### src/rtl/sensor_ctrl.sv
// sensor_ctrl: collects sensor samples into a word buffer. It raises a level
// interrupt when the buffer is full. The CPU reads the buffer with a
// one-cycle read latency.
module sensor_ctrl #(
   parameter int DEPTH = 64,
   parameter int AW    = 6
) (
   input  logic          clk,
   input  logic          rst,
   input  logic          sctrl_en,
   input  logic          sctrl_clear,
   input  logic [AW-1:0] sctrl_addr,
   output logic [31:0]   sctrl_out,
   output logic          sctrl_interrupt,
   output logic          sensor_en,
   input  logic          sensor_ready,
   input  logic [31:0]   sensor_out
);

   typedef enum logic [1:0] {
      IDLE = 2'd0,
      FILL = 2'd1,
      FULL = 2'd2
   } state_t;

   localparam logic [AW:0] LAST_IDX = (AW+1)'(DEPTH - 1);

   state_t        state_q, state_d;
   logic [AW:0]   count_q, count_d;
   logic          we;
   logic          sensor_en_q;
   logic          irq_q;
   logic [31:0]   rdata_q;
   logic [31:0]   mem [DEPTH];

   // Next-state, count update and write strobe.
   // A clear takes priority over everything else, so a sample arriving in
   // the same cycle as a clear is dropped.
   always_comb begin
      state_d = state_q;
      count_d = count_q;
      we      = 1'b0;
      if (sctrl_clear) begin
         state_d = IDLE;
         count_d = '0;
      end else begin
         case (state_q)
            IDLE: begin
               if (sctrl_en) state_d = FILL;
            end
            FILL: begin
               if (sensor_ready) begin
                  we      = 1'b1;
                  count_d = count_q + 1'b1;
                  if (count_q == LAST_IDX) state_d = FULL;
                  else if (!sctrl_en)      state_d = IDLE;
               end else if (!sctrl_en) begin
                  state_d = IDLE;
               end
            end
            FULL:    state_d = FULL;
            default: state_d = IDLE;
         endcase
      end
   end

   // State, count and registered outputs.
   // Each output is registered from state_d, so it changes on the same edge
   // as the state it follows.
   always_ff @(posedge clk) begin
      if (rst) begin
         state_q     <= IDLE;
         count_q     <= '0;
         sensor_en_q <= 1'b0;
         irq_q       <= 1'b0;
      end else begin
         state_q     <= state_d;
         count_q     <= count_d;
         sensor_en_q <= (state_d == FILL);
         irq_q       <= (state_d == FULL);
      end
   end

   // Sample buffer write port. The buffer contents are not reset.
   always_ff @(posedge clk) begin
      if (we && !rst) mem[count_q[AW-1:0]] <= sensor_out;
   end

   // CPU read port with one cycle of latency.
   // If a write hits the same index in the same cycle, the read returns the
   // old word.
   always_ff @(posedge clk) begin
      if (rst) rdata_q <= '0;
      else     rdata_q <= mem[sctrl_addr];
   end

   assign sctrl_out       = rdata_q;
   assign sctrl_interrupt = irq_q;
   assign sensor_en       = sensor_en_q;

endmodule
### config.mk
export PLATFORM = ihp-sg13g2
export DESIGN_NAME = sensor_ctrl
export DESIGN_NICKNAME = d
export VERILOG_FILES = /design/src/rtl/sensor_ctrl.sv
export SDC_FILE = /design/constraint.sdc
export NUM_CORES = 2
export LEC_CHECK = 0
export ABC_CLOCK_PERIOD_IN_PS = 1270
export BUFFER_PORTS_ARGS = -buffer_cell sg13g2_buf_2
export CAP_MARGIN = 5
export CORE_ASPECT_RATIO = 0.5
export CORE_MARGIN = 30
export CORE_UTILIZATION = 35
export CTS_CLUSTER_DIAMETER = 50
export CTS_CLUSTER_SIZE = 8
export DETAILED_ROUTE_END_ITERATION = 7
export SYNTH_ARGS = -nofsm -noshare
export SYNTH_HDL_FRONTEND = slang
export SYNTH_SLANG_ARGS = --single-unit
### constraint.sdc
create_clock -name clk -period 1.27 [get_ports clk]
set_input_delay 0 -clock clk [delete_from_list [all_inputs] [get_ports clk]]
set_output_delay 0 -clock clk [all_outputs]
set_load 0.01 [all_outputs]
==> flow_metrics.env <==
export IMPL_outcome="finished with violations"
export IMPL_violations="fanout limit, setup timing"
export IMPL_period_share=1.20
export IMPL_maxSlewHeadroom=0.791
export IMPL_grt_pass1_vias=63800
export IMPL_slew_violations=0
export IMPL_ys_seq_area_frac=0.551
export IMPL_io_pins=77
export IMPL_cts_made_buffers=382
export IMPL_num_rows=136
export IMPL_power_switching_uw=26100
export IMPL_die_x_um=1090
export IMPL_vias_per_cell=5.98
export IMPL_wl_metal4_um=7820
export IMPL_hp_class="in2reg"
export IMPL_gp_congestion=0.461
export IMPL_final_common_cell="mux2_1"
export IMPL_ys_types=40
export IMPL_drt_metal2_wl_um=204000
export IMPL_metal3_length_um=194000
export IMPL_drt_pre_antenna_iters=5
export IMPL_seq_area_mm2=0.102
export IMPL_vias=58500
export IMPL_dr_first_iter_drc_count=3011
export IMPL_p_per_area_mw_per_mm2=722
export IMPL_cts_tree="built"
export IMPL_worst_slew_pin_slew_ns=0.523
export IMPL_multi_input_area_mm2=0.0655
export IMPL_fin_tns_setup_ns=-246.87
export IMPL_clockBufferDepth=4
export IMPL_clkLatencyLatePin_ns=0.46
export IMPL_nets=9680
export IMPL_fin_area_mm2=0.232
export IMPL_drtAntennaViolNets=0
export IMPL_wire_per_inst_um=41.5
export IMPL_final_cell_mix="2124 x mux2_1, 2089 x tiehi, 2082 x dfrbpq_1"
export IMPL_netlist_area_leader_share=0.551
export IMPL_synthesis_area_mm2=0.186
export IMPL_pwr_share_comb=0.039
export IMPL_crit_path_max_incr_delay_ns=0.21
export IMPL_portBuffers=76
export IMPL_core_mm2=0.529
export IMPL_slowest_stage="or2_2"
export IMPL_ir_drop_v=0.0106
export IMPL_synthFlopType="dfrbpq_1"
export IMPL_cts_root_buf="buf_16"
export IMPL_period_minus_slack_ns=1.53
export IMPL_finalSetupViolCount=2026
export IMPL_drv_cap=0
export IMPL_pwr_share_clk=0.426
export IMPL_cp_arrival_ns=1.85
export IMPL_tapCellCount=0
export IMPL_cp_common_cell="buf_8"
export IMPL_grt_pass1_wl_um=570000
export IMPL_drc=0
export IMPL_seqPwrFrac=0.536
export IMPL_overflow=0
export IMPL_yosys_area_top_type="dfrbpq_1"
export IMPL_clk_pin_slew_worst_paths_ns=0.03
export IMPL_leakage_uw=20.7
export IMPL_n_fill_cell=29000
export IMPL_netlist_top_cells_area="dfrbpq_1 55%, mux2_1 21%, mux4_1 11%"
export IMPL_areaGrowthSynthToFinish_pct=24.8
export IMPL_grt_max_degree=17
export IMPL_die_y_um=575
export IMPL_avgSynthCellArea_um2=29.9
export IMPL_postLayoutCoreUtil=0.438
export IMPL_critPathRequiredTime_ns=1.60
export IMPL_end_kind="register"
export IMPL_ys_seq_elements=2089
export IMPL_placedCellCount=9093
export IMPL_track_usage=0.0806
export IMPL_finalWorstSetupSlack_ns=-0.256
export IMPL_cp_cell_sequence="nor2b_2, nand3_1, buf_4, nand2b_2, or2_2, nor2_2, buf_8, buf_8, buf_16, mux2_1"
export IMPL_start_util=0.351
export IMPL_crit_type="reg2reg"
export IMPL_h_tree_depth=6
export IMPL_dpl_hpwl_um=307000
export IMPL_path_max_fanout=5
export IMPL_p_total_uw=167000
export IMPL_p_sw_frac=0.156
export IMPL_hold_viol=0
export IMPL_final_layout_size_suffix_gt1_frac=0.164
export IMPL_clkSinkCount=2089
export IMPL_syn_inst=6200
export IMPL_fmax_ghz=0.655
export IMPL_drt_total_wl_um=406000
export IMPL_internal_power_uw=141000
export IMPL_die_area_mm2=0.627
export IMPL_instances_no_fill=9787
export IMPL_antenna_found_initial=8
export IMPL_cp_start_kind="register"
export IMPL_drv_fanout=2
export IMPL_placed_area_mm2=0.206
export IMPL_synth_warnings=1
export IMPL_rsz0062_at_grt="yes"
export IMPL_skew_ns=0.0115
logic make-up (layout without fill, tap and decap cells):
group,after synthesis,after routing,share of synthesized area
muxes,2667,2667,0.318
DFF,2089,2089,0.551
buffers and inverters,748,2245,0.0958
and+or+nand+nor,436,436,0.0208
AOI/OAI and AO/OA,253,253,0.0138
xor gates and xnor gates,6,6,0.000469
other,1,2091,0.0000391
state kept, by name, summed over array words and instances, names as in the netlist:
register / flops
count_q: 7
mem: 2048
sctrl_out: 32
state_q: 2
power groups by stage:
| stage | combinational [µW] | clock [µW] | sequential [µW] |
|---|---|---|---|
| finish | 6460 | 71200 | 89600 |
| floorplan | 4400 | 0 | 90300 |
| global placement | 6230 | 0 | 90300 |
| global route | 6900 | 73800 | 89600 |
| detailed placement | 6240 | 0 | 90300 |
| CTS | 6350 | 71200 | 89600 |
critical path, delay by kind of cell (launching register included):
family	cells	cell delay, ns
and+or+nand+nor	5	0.63
DFF	1	0.19
buffers and inverters	4	0.42
muxes	1	0.16
cells in the mapped netlist, types with 19 or more instances:
cell	n
buf_16	244
o21ai_1	109
a221oi_1	31
mux2_1	2124
dfrbpq_1	2089
nor2b_1	20
nand3_1	45
nand2_1	88
nand2_2	40
nor2_1	71
buf_4	86
buf_8	140
a22oi_1	49
buf_1	214
and2_1	23
buf_2	43
nor3_1	19
nor2_2	41
nand2b_1	65
a21oi_1	60
mux4_1	530
per-layer routing:
layer   vias up  GRT usage  part of all wire
Metal1    30000          -                 -
Metal4       21    0.00187             0.019
Metal2    27800      0.182              0.50
Metal3      741      0.142              0.48
Metal5        -   0.000217            0.0011
area by class of cell:
| class | instances | share of cell area |
|---|---|---|
| multi-input combinational | 3362 | 0.283 |
| tie | 2089 | 0.0655 |
| sequential | 2089 | 0.442 |
| timing repair buffer | 1702 | 0.124 |
| antenna | 2 | 0.0000470 |
| clock buffer | 432 | 0.0823 |
| inverter | 11 | 0.000290 |
| clock inverter | 100 | 0.00311 |
path summary, 6_finish.rpt:
kind | startpoint | slack [ns] | depth (start not counted) | endpoint
max | state_q[1] | -0.26 | 10 | mem[52][14]
min | sctrl_addr[5] | 0.18 | 7 | sctrl_out[12]
max reg2reg | state_q[1] | -0.26 | 10 | mem[52][14]
min reg2reg | mem[31][26] | 0.31 | 1 | mem[31][26]
timing repair:
action	in CTS	in global routing
setup buffers	41	84
pin swaps	24	34
cloned	0	0
hold buffers	40	0
endpoints found under the setup margin	2018	2067
resized for setup	111	194
endpoints found under the hold margin	1394	0
per-stage QoR:
step	hold slack [ns]	worst slack, ns
after floorplan	0.0905	-0.106
after global placement	0.160	-0.650
after detailed placement	0.161	-0.606
after CTS	0.00368	-0.211
after global routing	0.0124	-0.327
final	0.180	-0.256
Note: power is estimated with default switching activity, not from simulation.
